===== config.mk =====
export PLATFORM = ihp-sg13g2
export DESIGN_NAME = rd_req_tag_alloc
export DESIGN_NICKNAME = d
export VERILOG_FILES = /design/src/rtl/rd_req_tag_alloc.sv
export SDC_FILE = /design/constraint.sdc
export NUM_CORES = 1
export LEC_CHECK = 0
export ABC_AREA = 1
export BUFFER_PORTS_ARGS = -buffer_cell sg13g2_buf_2
export CAP_MARGIN = 20
export CORE_ASPECT_RATIO = 0.7
export CORE_MARGIN = 24
export CORE_UTILIZATION = 43
export DETAILED_ROUTE_END_ITERATION = 8
export GPL_ROUTABILITY_DRIVEN = 0
export MAX_ROUTING_LAYER = Metal4
export PLACE_DENSITY_LB_ADDON = 0.3
export SLEW_MARGIN = 20
export SYNTH_ARGS = -nofsm -noshare
export SYNTH_HDL_FRONTEND = slang
export SYNTH_SLANG_ARGS = --single-unit

===== constraint.sdc =====
create_clock -name dma_clk -period 30 [get_ports dma_clk]
set_clock_uncertainty 0.1 [all_clocks]
set_input_delay 6 -clock dma_clk [delete_from_list [all_inputs] [get_ports dma_clk]]
set_output_delay 6 -clock dma_clk [all_outputs]
set_load 0.01 [all_outputs]

===== src/rtl/rd_req_tag_alloc.sv =====
// PCIe read-request tag allocator: stamps a free tag onto each sub-request beat,
// records per-tag completion context and recycles tags on completion release.
module rd_req_tag_alloc #(
    parameter int TAG_NUM = 32,
    parameter int TAG_W   = 5,
    parameter int DATA_W  = 256,
    parameter int KEEP_W  = 32,
    parameter int TUSER_W = 128
) (
    input  logic               dma_clk,
    input  logic               rst,
    input  logic               s_axis_tvalid,
    input  logic               s_axis_tlast,
    input  logic [DATA_W-1:0]  s_axis_tdata,
    input  logic [TUSER_W-1:0] s_axis_tuser,
    input  logic [KEEP_W-1:0]  s_axis_tkeep,
    output logic               s_axis_tready,
    output logic               m_axis_tvalid,
    output logic               m_axis_tlast,
    output logic [DATA_W-1:0]  m_axis_tdata,
    output logic [TUSER_W-1:0] m_axis_tuser,
    output logic [KEEP_W-1:0]  m_axis_tkeep,
    input  logic               m_axis_tready,
    input  logic               rls_valid,
    input  logic [TAG_W-1:0]   rls_tag,
    input  logic [TAG_W-1:0]   lkp_tag,
    output logic [26:0]        lkp_info,
    output logic [TAG_W:0]     tag_free_cnt,
    output logic               rls_err
);

    localparam int CTX_W = 27;

    logic [TAG_NUM-1:0] free_bitmap_reg, free_bitmap_next;
    logic [TAG_W:0]     free_cnt_reg, free_cnt_next;
    logic               m_valid_reg, m_last_reg;
    logic [DATA_W-1:0]  m_data_reg;
    logic [TUSER_W-1:0] m_user_reg, tagged_tuser;
    logic [KEEP_W-1:0]  m_keep_reg;
    logic [CTX_W-1:0]   lkp_info_reg, ctx_new;
    logic               rls_err_reg;
    logic [CTX_W-1:0]   ctx_table [TAG_NUM];
    logic [TAG_W-1:0]   alloc_tag;
    logic               accept, rls_hit, rls_miss;

    // Lowest-index free tag wins; scanning downward lets the last hit be the lowest.
    always_comb begin
        alloc_tag = '0;
        for (int i = TAG_NUM - 1; i >= 0; i--) begin
            if (free_bitmap_reg[i]) alloc_tag = TAG_W'(i);
        end
    end

    assign s_axis_tready = (|free_bitmap_reg) & (~m_valid_reg | m_axis_tready);
    assign accept        = s_axis_tvalid & s_axis_tready;
    assign rls_hit       = rls_valid & ~free_bitmap_reg[rls_tag];
    assign rls_miss      = rls_valid &  free_bitmap_reg[rls_tag];

    // A valid release always targets an allocated bit, so it can never collide with the allocated one.
    always_comb begin
        free_bitmap_next = free_bitmap_reg;
        if (accept)  free_bitmap_next[alloc_tag] = 1'b0;
        if (rls_hit) free_bitmap_next[rls_tag]   = 1'b1;
    end

    always_comb begin
        free_cnt_next = free_cnt_reg;
        case ({accept, rls_hit})
            2'b10:   free_cnt_next = free_cnt_reg - 1'b1;
            2'b01:   free_cnt_next = free_cnt_reg + 1'b1;
            default: free_cnt_next = free_cnt_reg;
        endcase
    end

    always_comb begin
        tagged_tuser          = s_axis_tuser;
        tagged_tuser[103:96]  = 8'(alloc_tag);
    end

    assign ctx_new = {s_axis_tuser[127:120], s_axis_tuser[119], s_axis_tuser[18:8], s_axis_tuser[38:32]};

    always_ff @(posedge dma_clk or posedge rst) begin
        if (rst) begin
            free_bitmap_reg <= '1;
            free_cnt_reg    <= (TAG_W+1)'(TAG_NUM);
            m_valid_reg     <= 1'b0;
            m_last_reg      <= 1'b0;
            m_data_reg      <= '0;
            m_user_reg      <= '0;
            m_keep_reg      <= '0;
            lkp_info_reg    <= '0;
            rls_err_reg     <= 1'b0;
        end else begin
            free_bitmap_reg <= free_bitmap_next;
            free_cnt_reg    <= free_cnt_next;
            lkp_info_reg    <= ctx_table[lkp_tag];
            if (rls_miss) rls_err_reg <= 1'b1;
            if (accept) begin
                m_valid_reg <= 1'b1;
                m_last_reg  <= s_axis_tlast;
                m_data_reg  <= s_axis_tdata;
                m_user_reg  <= tagged_tuser;
                m_keep_reg  <= s_axis_tkeep;
            end else if (m_axis_tready) begin
                m_valid_reg <= 1'b0;
            end
        end
    end

    // Context storage is RAM-like and intentionally left out of reset.
    always_ff @(posedge dma_clk) begin
        if (accept) ctx_table[alloc_tag] <= ctx_new;
    end

    assign m_axis_tvalid = m_valid_reg;
    assign m_axis_tlast  = m_last_reg;
    assign m_axis_tdata  = m_data_reg;
    assign m_axis_tuser  = m_user_reg;
    assign m_axis_tkeep  = m_keep_reg;
    assign lkp_info      = lkp_info_reg;
    assign tag_free_cnt  = free_cnt_reg;
    assign rls_err       = rls_err_reg;

endmodule


# --- Word level (Yosys, flattened, before mapping) ---
# Memories as Yosys holds them, arrays and structs flattened. A register that Yosys moved wholly into a read port is not among the register bits.
# Cells that the tools add are included.
op_classes:
  add_sub_neg: 2
  n_lt_le_gt_ge: 4
  eq_ne: 2
  mux: 45
  bitwise: 10
  n_reduce_logical: 5
ops:
  columns: ["op", "n"]
  rows:
  - ["5-bit two-way mux", 32]
  - ["32-bit two-way mux", 2]
  - ["32-bit bitwise AND", 1]
  - ["32-bit inverter", 1]
  - ["32-bit OR", 1]
  - ["32-bit OR reduction", 1]
  - ["5-bit by 6-bit < comparator with 1-bit output, second input constant", 2]
  - ["6-bit case mux with 2 select lines", 1]
  - ["1-bit demux with 5-bit select", 2]
  - ["5-bit by 1-bit >= comparator with 1-bit output, second input constant", 2]
  - ["1-bit two-way mux", 7]
  - ["6-bit by 1-bit adder with 6-bit output, second input constant", 1]
  - ["6-bit by 1-bit subtractor with 6-bit output, second input constant", 1]
  - ["1-bit binary-select mux with 5-bit select", 1]
  - ["1-bit bitwise AND", 4]
  - ["2-bit nonzero test", 2]
  - ["2-bit by 1-bit equality test with 1-bit output, second input constant", 1]
  - ["2-bit equality test, second input constant", 1]
  - ["1-bit logical AND", 2]
  - ["1-bit inverter", 2]
  - ["1-bit OR", 1]
totals:
  register_bits: 454
  ram_bits: 864
  input_bits: 432
  out_inout_bits: 453
  mem_count: 1
memory_table:
  columns: ["memory", "words", "width", "rd", "rd_clocked_by_memory_dff", "write_ports", "line_no", "text"]
  rows:
  - ["ctx_table", 32, 27, 1, 1, 1, "42", "logic [CTX_W-1:0] ctx_table [TAG_NUM];"]

# --- Depth between registers and ports, before layout ---
# Gate-level depths: netlist of the first run.
depth:
  depth_word: 41
  mapped_depth: 40
  depth_no_buf: 35

# --- Worst setup path after synthesis of the first run ---
# No wires, ideal clock.
synth_timing:
  kind: "input-to-output"
  from: "input port m_axis_tready"
  to: "output port s_axis_tready"
  arrival_time_ps: 6167
  setup_slack_ps: 17733
  cell_stages: 2
  cell_sequence: "inv_1 > a22oi_1"
synth_via:
  elab_chain_cells: 2
synth_rtl:
  columns: ["item", "line_no", "text"]
  rows:
  - ["start: declaration", "23", "input logic m_axis_tready,"]
  - ["1-bit OR", "54", "assign s_axis_tready = (|free_bitmap_reg) & (~m_valid_reg | m_axis_tready);"]
  - ["1-bit bitwise AND", "54", null]
  - ["end: declaration", "17", "output logic s_axis_tready,"]
# No other way between the ends.

# --- Final worst setup path of the first run ---
# Ends and elaborated chain as after synthesis.

==> results, run 1 <==
- The number of H-tree branching levels is 5.
- For flop-to-flop paths, the worst setup slack is around 26 ns.
- The clock root buffer is buf_16.
- For this run, the number of Yosys warnings is 1.
- The floorplan die area is ~320000 sq um.
- Buffers added to address setup during post-CTS repair amount to 0.
- Net switching is about 24% of the power.
- The total of buffers placed on input and output ports is ~870.
- After routing, the total negative slack on setup checks comes to 0 ns.
- Cell internal power was estimated by the tool at around 0.0045 W.
- Setup repair after global routing left no endpoint under its margin.
- The number of well taps is 0.
- The remaining antenna violation count after routing is 0.
- The tightest min-delay check is of the reg -> reg type.
- Combinational logic burns a little under a fifth of the power.
- The die boundary width is 664.7 um.
- The data required time at the worst endpoint is 23.90 ns.
- Registers take approximately 66000 sq um.
- The core region area is about 260000 sq um.
- Counting flops and latches in the post-synthesis netlist gives about 1300.
- By area the synthesized netlist is led by dfrbpq_1 (58%), nand2_1 (9.3%), mux2_1 (6.1%), o21ai_1 (5.7%), a21oi_1 (3.4%).
- The number of antenna violations at the first check in global routing came to 22.
- In the global route stage, Metal3 resource usage came out at between 20 and 30%.
- The cell row count is 113.
- The synthesized cell area is approximately 110000 sq um.
- Sequential cells were found to cover between 50% and 60% of the synthesized design area.
- The number of global-route vias before repair is 55270.
- The worst supply voltage drop on vdd is ~1.3 mV.
- The DRC violations left is 0.
- Global routing consumed, on the Metal4 layer, less than 1% of the routing resources.
- The static leakage is ~8600 nW.
- The total net switching power is between 0.001 and 0.0015 W.
- The floorplan step set the die height to approximately 480 um.
- The total power divided by cell area is 42.80 nW/um^2.
- The first global-routing pass estimated between 400000 and 500000 um of wire.
- The final core utilization is between 50% and 60%.
- The post-synthesis instance total is 6404.
- The flow ran to the end, but the final reports show violations.
- The worst setup path is captured at a primary output.
- For this run, global-route usage on Metal2 was measured as 26.79%.
- The post-route clock period utilization is 41.51%.
- The post-synthesis to final-layout area growth is 21.16%.
- The number of max-fanout violations in the final report is 1.
- The count of endpoints failing hold in the final timing report is 0.
- Global routing used a little under a fifth of the available tracks across all layers.
- ctx_table holds more flip-flops than any other register.
- The total length of routed wires is ~340000 um.
- The highest fanout seen on the critical path is 2.
- The net count of the finished layout is 9069.
- Static timing analysis puts the maximum clock frequency at between 80 and 90 MHz.
- After the first detailed-routing iteration, the DRC count stood at approximately 3000.
- The most common library cell in the layout ignoring fill and taps is nand2_1.
- The checks that failed: fanout limit.
- The routed wire length per instance is around 40 um.
- The largest net degree at the start of global routing is 17.
- The flip-flop count of the largest register, all copies and words added is 864.
- The netlist uses 37 different library cells.
- After the flow finishes, the layout carries non-filler instances totaling roughly 8700.
- 885 I/O pins were placed.
- The clock reaches the later pin of the worst-skew pair after 0.44 ns.
- The cell total after placement is between 8000 and 9000.
- The clock-pin slew on the worst setup and hold paths is approximately 0.02 ns.
- The transition at the pin with the smallest max-transition slack is about 1.1 ns.
- The smallest clock period supported by the final layout is computed as 12.45 ns.
- The per-cell via count in the routed design is ~6.2.
- The global-route congestion overflow total is 0.
- In the layout the commonest cells are nand2_1 (1462), dfrbpq_1 (1345), buf_1 (886).
- dfrbpq_1 takes more of the synthesized area than any other cell.
- The number of clock buffers inserted by TritonCTS is about 220.
- The number of max-slew violations in the final report is 0.
- The longest clock path from root to sink contains 4 buffers.
- The number of setup violations in the final report is 0.
- The category of the critical setup timing path is in -> out.
- The global routing stage identified its most utilized layer as Metal2.
- The post-cts sizing count is 0.
- The register share of total power is between 50% and 60%.
- The startpoint type of the worst setup path is an input pin.
- TritonCTS built the clock tree.
- The ratio of cells with drive above 1 in the final layout is 13.47%.
- The half-perimeter wire length of the detailed placement result is ~270000 um.
- The count of filler cells inserted in the layout is around 14000.
- The routed layout has 53850 vias.
- The clock network is responsible for between 20 and 30% of the overall power.
- Across the run, the number of max-cap violations was 0.
- The top cell type by area accounts for ~58% of the synthesized area.
- The number of detailed-routing iterations run before antenna repair is 7.
- The initial cell density of the core is ~43%.
- The number of sinks driven by the clock tree is 1345.
- The mean area per synthesized cell is approximately 18 sq um.
- The area of combinational cells with multiple inputs is ~40000 sq um.
- In this run the tightest slew margin relative to its limit is 54.49%.
- The signal arrival time at the worst endpoint is between 6 and 7 ns.
- The quantity of hold-fixing buffers added after cts is 0.
-- power groups by stage --
stage	clock network [W]	logic, W	registers [W]
2_1_floorplan	0	0.000820	0.00320
3_3_place_gp	0	0.00102	0.00318
3_5_place_dp	0	0.00104	0.00319
4_1_cts	0.00167	0.00105	0.00318
5_1_grt	0.00174	0.00116	0.00321
6_report	0.00168	0.00107	0.00318
-- cell usage after synthesis, drive strengths merged --
cell type and count:
nand4 225, nor2b 9, dfrbpq 1345, buf 611, a22oi 100, a21o 151
tielo 1, mux2 382, nand2 1498, tiehi 1, o21ai 720, nor4 7
xnor2 5, nand3b 6, and2 38, a21oi 437, a221oi 11, nor3 15
nor2 48, inv 235, xor2 1, nand2b 145, nand3 413
-- kinds of logic after synthesis --
group           Yosys count  share of synthesized area (%)
simple gates           2404                          17.20
compound gates         1419                          11.94
flops                  1345                          57.56
buf+inv                 846                          7.152
mux                     382                          6.055
xor+xnor                  6                        0.07608
other cells               2                        0.01268
-- through the flow --
step	total power, W	instance area [sq um]	hold WS, ns	setup WS [ns]
3_3_place_gp	0.004204	128200	0.1730	17.56
6_report	0.005937	138700	0.1835	17.55
3_5_place_dp	0.004233	128200	0.1786	17.56
2_1_floorplan	0.004018	120800	0.1603	15.61
4_1_cts	0.005899	138600	0.1858	17.55
5_1_grt	0.006111	138700	0.1949	17.53
-- critical path: stages --
cell,delay (ns)
buf_2,0.06
inv_1,0.04
a22oi_1,0.12
buf_2,0.13
-- final cells by class --
cell class,count,area share (%)
sequential,1345,47.51
clock inverter,1,0.003924
inverter,235,0.9497
multi-input combinational,4211,29.12
timing repair buffer,1759,10.35
tie,867,4.537
clock buffer,228,7.456
antenna,22,0.08634
-- metal layers --
layer / up-vias / wire length [um]
Metal4: 0 / 8310
Metal5: - / 0
Metal1: 26360 / -
Metal3: 1354 / 179800
Metal2: 26140 / 150600
-- worst paths after layout --
| path | to | cells after the start | start |
|---|---|---|---|
| min reg2reg | m_axis_tuser[98]$_DFFE_PP0P_ | 2 | m_axis_tuser[98]$_DFFE_PP0P_ |
| min in group asynchronous | m_axis_tdata[164]$_DFFE_PP0P_ | 2 | rst |
| max in group asynchronous | free_bitmap_reg[5]$_DFF_PP1_ | 9 | rst |
| min | m_axis_tuser[98]$_DFFE_PP0P_ | 2 | m_axis_tuser[98]$_DFFE_PP0P_ |
| max reg2reg | ctx_table[24][14]$_DFFE_PP_ | 40 | free_bitmap_reg[31]$_DFF_PP1_ |
| max | s_axis_tready | 4 | m_axis_tready |
No activity file was read; power rests on OpenSTA's default activity.
==> run 2: changes to the inputs <==
- clock period: 30 -> 11.91 ns (I/O delays scaled with it)
==> results, run 2 (synthesis gave the netlist of run 1 again) <==
- The DRC violations left is 0 (unchanged).
- The total power divided by cell area is 107.7 nW/um^2 (was 42.80 nW/um^2).
- The max-capacitance violation count is 0 (unchanged).
- The clock root buffer is buf_16 (unchanged).
- The number of setup violations in the final report is 0 (unchanged).
- The most common library cell in the layout ignoring fill and taps is nand2_1 (unchanged).
- The Metal4 usage is 0.08750% (was 0.03861%).
- The initial cell density of the core is 43.48% (unchanged).
- The signal arrival time at the worst endpoint is 5.48 ns (was 6.35 ns).
- The total net switching power was 0.003616 W (was 0.001435 W).
- The global-route congestion overflow total came to 0 (unchanged).
- The count of cells along the worst register-to-register path came to 26 (was 40).
- The Metal2 demand-to-capacity share in global routing is 27.07% (was 26.79%).
- The wire length on Metal3 is 177700 um (was 179800 um).
- Violated checks: fanout limit (unchanged).
- The static leakage was 8634 nW (was 8638 nW).
- The worst slew slack as a fraction of its limit is 56.19% (was 54.49%).
- The number of sinks driven by the clock tree is 1345 (unchanged).
- The cell row count was 113 (unchanged).
- The net count of the finished layout came to 9080 (was 9069).
- The post-route clock period utilization is 44.31%.
- The deepest clock path buffer count is 4 (unchanged).
- The violation count after the first detailed-routing iteration came to 2980 (was 3032).
- The final core utilization is 52.72% (was 52.69%).
- The transition at the pin with the smallest max-transition slack is 1.099 ns (was 1.141 ns).
- The count of endpoints failing hold in the final timing report was 0 (unchanged).
- The number of top-level pins came to 885 (unchanged).
- The half-perimeter wire length of the detailed placement result is 271600 um (was 271800 um).
- The startpoint type of the worst setup path is an input pin (unchanged).
- The kind of capture point of the worst setup path is a flop (was primary output).
- The routed wire length per instance is 38.99 um (was 39.07 um).
- The number of detailed-routing iterations run before antenna repair is 5 (was 7).
- The die boundary width came to 664.7 um (unchanged).
- The post-CTS setup buffer count was 0 (unchanged).
- The ratio of cells with drive above 1 in the final layout is 13.46% (was 13.47%).
- The clock-pin slew on the worst setup and hold paths is 0.03 ns (was 0.02 ns).
- The clock share of power is 28.3% (was 28.4%).
- The post-cts sizing count is 0 (unchanged).
- The die outline height is 479.7 um (unchanged).
- The largest net degree at the start of global routing was 17 (unchanged).
- The register with the highest flop count is ctx_table (unchanged).
- The final total power was 0.01494 W (was 0.005937 W).
- The sum of Metal4 wire segment lengths after detailed routing came to 9304 um (was 8310 um).
- The flip-flop count of the largest register, all copies and words added was 864 (unchanged).
- The post-synthesis to final-layout area growth was 21.24% (was 21.16%).
- The proportion of power drawn by combinational gates came to 18.1% (about the same).
- The number of clock buffers inserted by TritonCTS is 218 (unchanged).
- The count of filler cells inserted in the layout is 14460 (was 14470).
- The TritonCTS clock tree was built (unchanged).
- The number of global-route vias before repair is 55160 (was 55270).
- The insertion delay to the later sink of the worst-skew pair came to 0.44 ns (about the same).
- The quantity of hold-fixing buffers added after cts was 0 (unchanged).
- The internal portion of total power is 0.01132 W (was 0.004493 W).
- The worst supply voltage drop on vdd is 3.968 mV (was 1.306 mV).
- The peak clock frequency supported by timing is 189.5 MHz.
- The total of buffers placed on input and output ports came to 873 (unchanged).
- Outcome: finished with violations (unchanged).
- The data required time at the worst endpoint is 12.11 ns (was 23.90 ns).
- The register share of total power was 53.6% (about the same).
- The floorplan die area is 318800 sq um (unchanged).
- The post-route setup TNS is 0 ns (unchanged).
- The number of cells on the worst hold path is 2 (unchanged).
- The highest fanout seen on the critical path is 8 (was 2).
- The total length of routed wires came to 338500 um (was 338700 um).
- The path class of the lowest-slack min-delay path was reg -> reg (unchanged).
- The number of max-slew violations in the final report is 0 (unchanged).
- The number of antenna violations at the first check in global routing is 24 (was 22).
- The Metal2 wire length was 151500 um (was 150600 um).
- Most used cells in the layout excluding fill and tap cells: nand2_1 (1462), dfrbpq_1 (1345), buf_1 (897) (was nand2_1 (1462), dfrbpq_1 (1345), buf_1 (886)).
- The setup slack of the most critical reg-to-reg path is 7.71 ns (was 25.97 ns).
- The number of H-tree branching levels is 5 (unchanged).
- The remaining antenna violation count after routing was 0 (unchanged).
- The combined global-route utilization of all metal layers is 17.99% (was 18.03%).
- The number of max-fanout violations in the final report was 1 (unchanged).
- The busiest layer in global routing is Metal2 (unchanged).
- The net switching fraction of the power is 24.19% (was 24.17%).
- The category of the critical setup timing path was in -> reg (was in -> out).
- The routed design could run at a clock period as short as about 5.3 ns.
- Setup repair after global routing missed its margin: no (unchanged).
- The core region area is 263300 sq um (unchanged).
- The per-cell via count in the routed design is 6.233 (was 6.213).
- The wire length of the first global-routing pass is 471500 um (was 472800 um).
- The number of well taps is 0 (unchanged).
- The global routing usage on Metal3 is 25.10% (was 25.47%).
- The via count is 54110 (was 53850).
[run 2: changes by cell type in the layout (fill, tap and decap cells not counted), sizes merged]
| cell | before | now |
|---|---|---|
| antennanp | 22 | 24 |
| buf | 1987 | 1998 |
[run 2: power by group through the flow]
| stage | Clock (W) | Combinational [W] | Sequential (W) |
|---|---|---|---|
| 2_1_floorplan | 0 | 0.00206 | 0.00806 |
| 3_3_place_gp | 0 | 0.00258 | 0.00801 |
| 3_5_place_dp | 0 | 0.00262 | 0.00805 |
| 4_1_cts | 0.00421 | 0.00264 | 0.00800 |
| 5_1_grt | 0.00438 | 0.00292 | 0.00808 |
| 6_report | 0.00423 | 0.00270 | 0.00801 |
[run 2: critical path: stages]
cell	delay, ns
buf_2	0.06
inv_1	0.04
a22oi_1	0.10
nand2_2	0.16
buf_1	0.27
buf_1	0.30
buf_1	0.25
buf_1	0.23
buf_1	0.27
buf_1	0.25
buf_1	0.23
buf_1	0.23
buf_1	0.22
buf_1	0.26
mux2_1	0.22
[run 2: final timing paths]
check / to / from
max: m_axis_tdata[21]$_DFFE_PP0P_ / m_axis_tready
min: ctx_table[4][24]$_DFFE_PP_ / ctx_table[4][24]$_DFFE_PP_
max reg2reg: ctx_table[0][20]$_DFFE_PP_ / free_bitmap_reg[31]$_DFF_PP1_
min reg2reg: ctx_table[4][24]$_DFFE_PP_ / ctx_table[4][24]$_DFFE_PP_
max in group asynchronous: m_axis_tkeep[8]$_DFFE_PP0P_ / rst
min in group asynchronous: m_axis_tdata[38]$_DFFE_PP0P_ / rst
[run 2: layer usage]
layer	part of all wire (%)	up-vias
Metal5	0	-
Metal4	2.7	0
Metal3	53	1409
Metal2	45	26310
Metal1	-	26390
[run 2: stage by stage]
step	worst slack [ns]	area [sq um]	hold slack (ns)	cells
2_1_floorplan	1.140	120800	0.1603	7269
4_1_cts	6.677	138700	0.1825	8657
3_5_place_dp	6.167	128300	0.1757	8428
5_1_grt	6.476	138800	0.1962	8681
6_report	6.633	138800	0.1838	8681
3_3_place_gp	6.180	128300	0.1726	8428
[run 2: cell type report]
cell class	count	area [sq um]	area share, %
inverter	235	1317	0.9491
antenna	24	130.6	0.09412
timing repair buffer	1770	14430	10.40
clock inverter	1	5.443	0.003922
sequential	1345	65890	47.47
clock buffer	228	10340	7.452
multi-input combinational	4211	40380	29.10
tie	867	6292	4.534
==> run 3: changes to the inputs <==
- ABC_AREA: 1 -> 0
- clock period: 11.91 -> 4.67 ns (I/O delays scaled with it)
==> results, run 3 <==
- Outcome: finished with violations (unchanged).
- Violated checks: fanout limit (unchanged).
- The insertion delay to the later sink of the worst-skew pair is 0.44 ns (about the same).
- The area taken by flip-flops and latches is 65890 sq um (unchanged).
- The highest fanout seen on the critical path came to 8 (unchanged).
- The logic depth of the worst setup path including buffers was 11 (was 15).
- The initial cell density of the core is 43.37% (was 43.48%).
- The synthesis warning total came to 1 (unchanged).
- The deepest clock path buffer count is 4 (unchanged).
- Setup repair after global routing missed its margin: no (unchanged).
- The number of sinks driven by the clock tree is 1345 (unchanged).
- The via count came to 34790 (was 54110).
- The number of max-slew violations in the final report was 0 (unchanged).
- The most frequent cell on the critical path is buf_1 (unchanged).
- The static leakage is 8431 nW (was 8634 nW).
- The routed wire length per instance came to 42.74 um (was 38.99 um).
- The number of detailed-routing iterations run before antenna repair is 5 (unchanged).
- The final total power was 0.03761 W (was 0.01494 W).
- The startpoint type of the worst setup path is a flop (was input pin).
- The setup slack of the most critical reg-to-reg path came to 1.52 ns (was 7.71 ns).
- The number of max-fanout violations in the final report is 1 (unchanged).
- The top metal layer carrying routed signals is Metal4 (unchanged).
- Top area cells in the synthesized netlist: dfrbpq_1 (61%), mux2_1 (22%), mux4_1 (9.7%), buf_8 (1.6%), buf_4 (1.5%) (was dfrbpq_1 (58%), nand2_1 (9.3%), mux2_1 (6.1%), o21ai_1 (5.7%), a21oi_1 (3.4%)).
- The fraction of the mapped netlist area in compound gates is 0.6958% (was 11.94%).
- The count of cells along the worst register-to-register path is 11 (was 26).
- The wire length on Metal3 is 118500 um (was 177700 um).
- The transition at the pin with the smallest max-transition slack is 1.009 ns (was 1.099 ns).
- The half-perimeter wire length of the detailed placement result is 191000 um (was 271600 um).
- The max-capacitance violation count is 0 (unchanged).
- The remaining antenna violation count after routing is 0 (unchanged).
- The die boundary width is 647.1 um (was 664.7 um).
- The violation count after the first detailed-routing iteration was 1304 (was 2980).
- The worst supply voltage drop on vdd is 13.68 mV (was 3.968 mV).
- The post-synthesis instance total is 3567 (was 6404).
- The floorplan die area is 302400 sq um (was 318800 sq um).
- The reg-to-reg startpoint is free_bitmap_reg[30]$_DFF_PP1_ (was free_bitmap_reg[31]$_DFF_PP1_).
- The total of buffers placed on input and output ports is 873 (unchanged).
- The combined global-route utilization of all metal layers was 13.80% (was 17.99%).
- The number of H-tree branching levels is 5 (unchanged).
- The number of setup violations in the final report was 0 (unchanged).
- The register with the highest flop count is ctx_table (unchanged).
- The wire length of the first global-routing pass is 338900 um (was 471500 um).
- The number of clock buffers inserted by TritonCTS is 218 (unchanged).
- The total length of routed wires is 242700 um (was 338500 um).
- The peak clock frequency supported by timing is around 320 MHz.
- The family with the most delay on the worst path is buffers and inverters (unchanged).
- The per-cell via count in the routed design was 6.126 (was 6.233).
- The quantity of hold-fixing buffers added after cts is 0 (unchanged).
- The most frequently used cell type in the post-synthesis netlist is dfrbpq_1 (was nand2_1).
- The share of cell area taken by muxes after synthesis is 31.77% (was 6.055%).
- The synthesized cell area is 108000 sq um (was 114500 sq um).
- The flop and latch count out of synthesis is 1345 (unchanged).
- The die outline height is 467.3 um (was 479.7 um).
- The global-route congestion overflow total is 0 (unchanged).
- The number of antenna violations at the first check in global routing came to 7 (was 24).
- The main flop type after synthesis is dfrbpq_1 (unchanged).
- The area of combinational cells with multiple inputs came to 36470 sq um (was 40380 sq um).
- The post-synthesis to final-layout area growth is 21.33% (was 21.24%).
- Of the available clock period, the critical path in the final layout requires 67.36%.
- The end of the worst register-to-register path is ctx_table[16][20]$_DFFE_PP_ (was ctx_table[0][20]$_DFFE_PP_).
- The most common library cell in the layout ignoring fill and taps is dfrbpq_1 (was nand2_1).
- Most used cells in the layout excluding fill and tap cells: dfrbpq_1 (1345), mux2_1 (1316), buf_2 (904) (was nand2_1 (1462), dfrbpq_1 (1345), buf_1 (897)).
- The launching element of the worst setup path is free_bitmap_reg[30]$_DFF_PP1_ (was m_axis_tready).
- The sum of Metal4 wire segment lengths after detailed routing is 2809 um (was 9304 um).
- The worst slew slack as a fraction of its limit is 59.75% (was 56.19%).
- The clock-pin slew on the worst setup and hold paths is 0.02 ns (was 0.03 ns).
- The post-cts sizing count is 0 (unchanged).
- The main combinational cell family by area after synthesis is multiplexers (was simple AND/OR/NAND/NOR gates).
- The number of top-level pins is 885 (unchanged).
- The core region area is 249100 sq um (was 263300 sq um).
- The last element of the critical path was ctx_table[16][20]$_DFFE_PP_ (was m_axis_tdata[21]$_DFFE_PP0P_).
- The slowest cell on the critical path is nand3_1 (was buf_1).
- The net count of the finished layout is 6097 (was 9080).
- The cell row count is 110 (was 113).
- The dominant cell type by area after synthesis is dfrbpq_1 (unchanged).
- The post-route setup TNS is 0 ns (unchanged).
- The post-CTS setup buffer count is 0 (unchanged).
- The DRC violations left is 0 (unchanged).
- The largest net degree at the start of global routing came to 17 (unchanged).
- The buffer and inverter count on the worst path is 4 (was 12).
- The number of global-route vias before repair came to 39070 (was 55160).
- The Metal2 wire length is 121400 um (was 151500 um).
- The kind of capture point of the worst setup path is a flop (unchanged).
- The flip-flop count of the largest register, all copies and words added is 864 (unchanged).
- The ratio of cells with drive above 1 in the final layout came to 20.36% (was 13.46%).
- The clock root buffer is buf_16 (unchanged).
- The TritonCTS clock tree is built (unchanged).
- The worst path needs roughly 3.1 ns of the cycle, external delays included.
- The post-synthesis share of cell area spent on xor and xnor gates was 0.09407% (was 0.07608%).
- The signal arrival time at the worst endpoint is 3.35 ns (was 5.48 ns).
- The final core utilization was 52.62% (was 52.72%).
- The total power divided by cell area was 287.0 nW/um^2 (was 107.7 nW/um^2).
- The data required time at the worst endpoint is 4.88 ns (was 12.11 ns).
- The biggest cell delay along the critical path came to 0.50 ns (was 0.30 ns).
- Top cell types by occurrence after synthesis: dfrbpq_1 (1345), mux2_1 (1316), mux4_1 (274), buf_1 (172), buf_4 (108) (was nand2_1 (1462), dfrbpq_1 (1345), o21ai_1 (720), a21oi_1 (435), nand3_1 (413)).
- The path class of the lowest-slack min-delay path is reg -> reg (unchanged).
- The share of synthesized cell area in and, or, nand and nor gates is 1.204% (was 17.20%).
- The count of endpoints failing hold in the final timing report is 0 (unchanged).
- The count of filler cells inserted in the layout is 12520 (was 14460).
- The mean area per synthesized cell is 30.28 sq um (was 17.88 sq um).
- The area share of the largest cell type after synthesis is 61.00% (was 57.56%).
- The number of well taps is 0 (unchanged).
- Worst path cell trace: and2_1, o21ai_1, a21oi_1, o21ai_1, a21oi_1, buf_1, buf_1, nand3_1, buf_1, buf_1, mux2_1 (was buf_2, inv_1, a22oi_1, nand2_2, buf_1, buf_1, buf_1, buf_1, buf_1, buf_1, buf_1, buf_1, buf_1, buf_1, mux2_1).
- The number of distinct library cells after synthesis is 38 (was 37).
- The post-synthesis sequential area ratio came to 61.00% (was 57.56%).
- The category of the critical setup timing path is reg -> reg (was in -> reg).
run 3: through the flow:
stage | instances | hold slack, ns | worst slack [ns] | instance area, sq um
2_1_floorplan | 4432 | 0.1602 | 1.362 | 114300
3_3_place_gp | 5445 | 0.1713 | 1.444 | 120700
3_5_place_dp | 5445 | 0.1747 | 1.434 | 120700
4_1_cts | 5674 | 0.1818 | 1.542 | 131000
5_1_grt | 5678 | 0.1976 | 1.323 | 131100
6_report | 5679 | 0.1785 | 1.524 | 131100
run 3: worst min path at each step:
stage / start / slack (ns) / depth (start not counted) / to
after floorplan: tag_free_cnt[5]$_DFFE_PP1P_ / 0.16 / 1 / tag_free_cnt[5]$_DFFE_PP1P_
after global placement: tag_free_cnt[5]$_DFFE_PP1P_ / 0.17 / 1 / tag_free_cnt[5]$_DFFE_PP1P_
after detailed placement: rls_err$_DFFE_PP0P_ / 0.17 / 1 / rls_err$_DFFE_PP0P_
after CTS: rls_err$_DFFE_PP0P_ / 0.18 / 1 / rls_err$_DFFE_PP0P_
after global routing: rls_err$_DFFE_PP0P_ / 0.20 / 1 / rls_err$_DFFE_PP0P_
final: rls_err$_DFFE_PP0P_ / 0.18 / 1 / rls_err$_DFFE_PP0P_
run 3: area by class of cell:
cell class	instances	area share (%)
repair buffers	1394	9.017
tie cells	867	4.801
diodes	5	0.02077
inverters	38	0.1634
clock buffers	228	7.891
clock inverters	1	0.004153
flip-flops and latches	1345	50.27
multi-input cells	1801	27.83
run 3: worst reg2reg max path, stage delays in order (launching register included):
cell and delay [ns]:
dfrbpq_1 0.23, and2_1 0.12, o21ai_1 0.10, a21oi_1 0.13, o21ai_1 0.13, a21oi_1 0.43, buf_1 0.24, buf_1 0.16
nand3_1 0.50, buf_1 0.32, buf_1 0.35, mux2_1 0.21
run 3: logic make-up (layout without fill, tap and decap cells):
family | after synthesis | count (layout)
AOI/OAI and AO/OA | 70 | 70
xor gates and xnor gates | 7 | 7
buffers and inverters | 419 | 1661
DFF | 1345 | 1345
muxes | 1590 | 1590
other | 2 | 872
and+or+nand+nor | 134 | 134
run 3: where the power goes:
part           switching, W  internal (W)
Clock               0.00357       0.00710
Sequential          0.00119        0.0201
Combinational       0.00230       0.00333
run 3: layer usage:
metal,vias to the layer above,global-route usage (%)
Metal3,311,18.12
Metal2,16720,22.07
Metal1,17760,-
Metal5,-,-
Metal4,0,0.1392
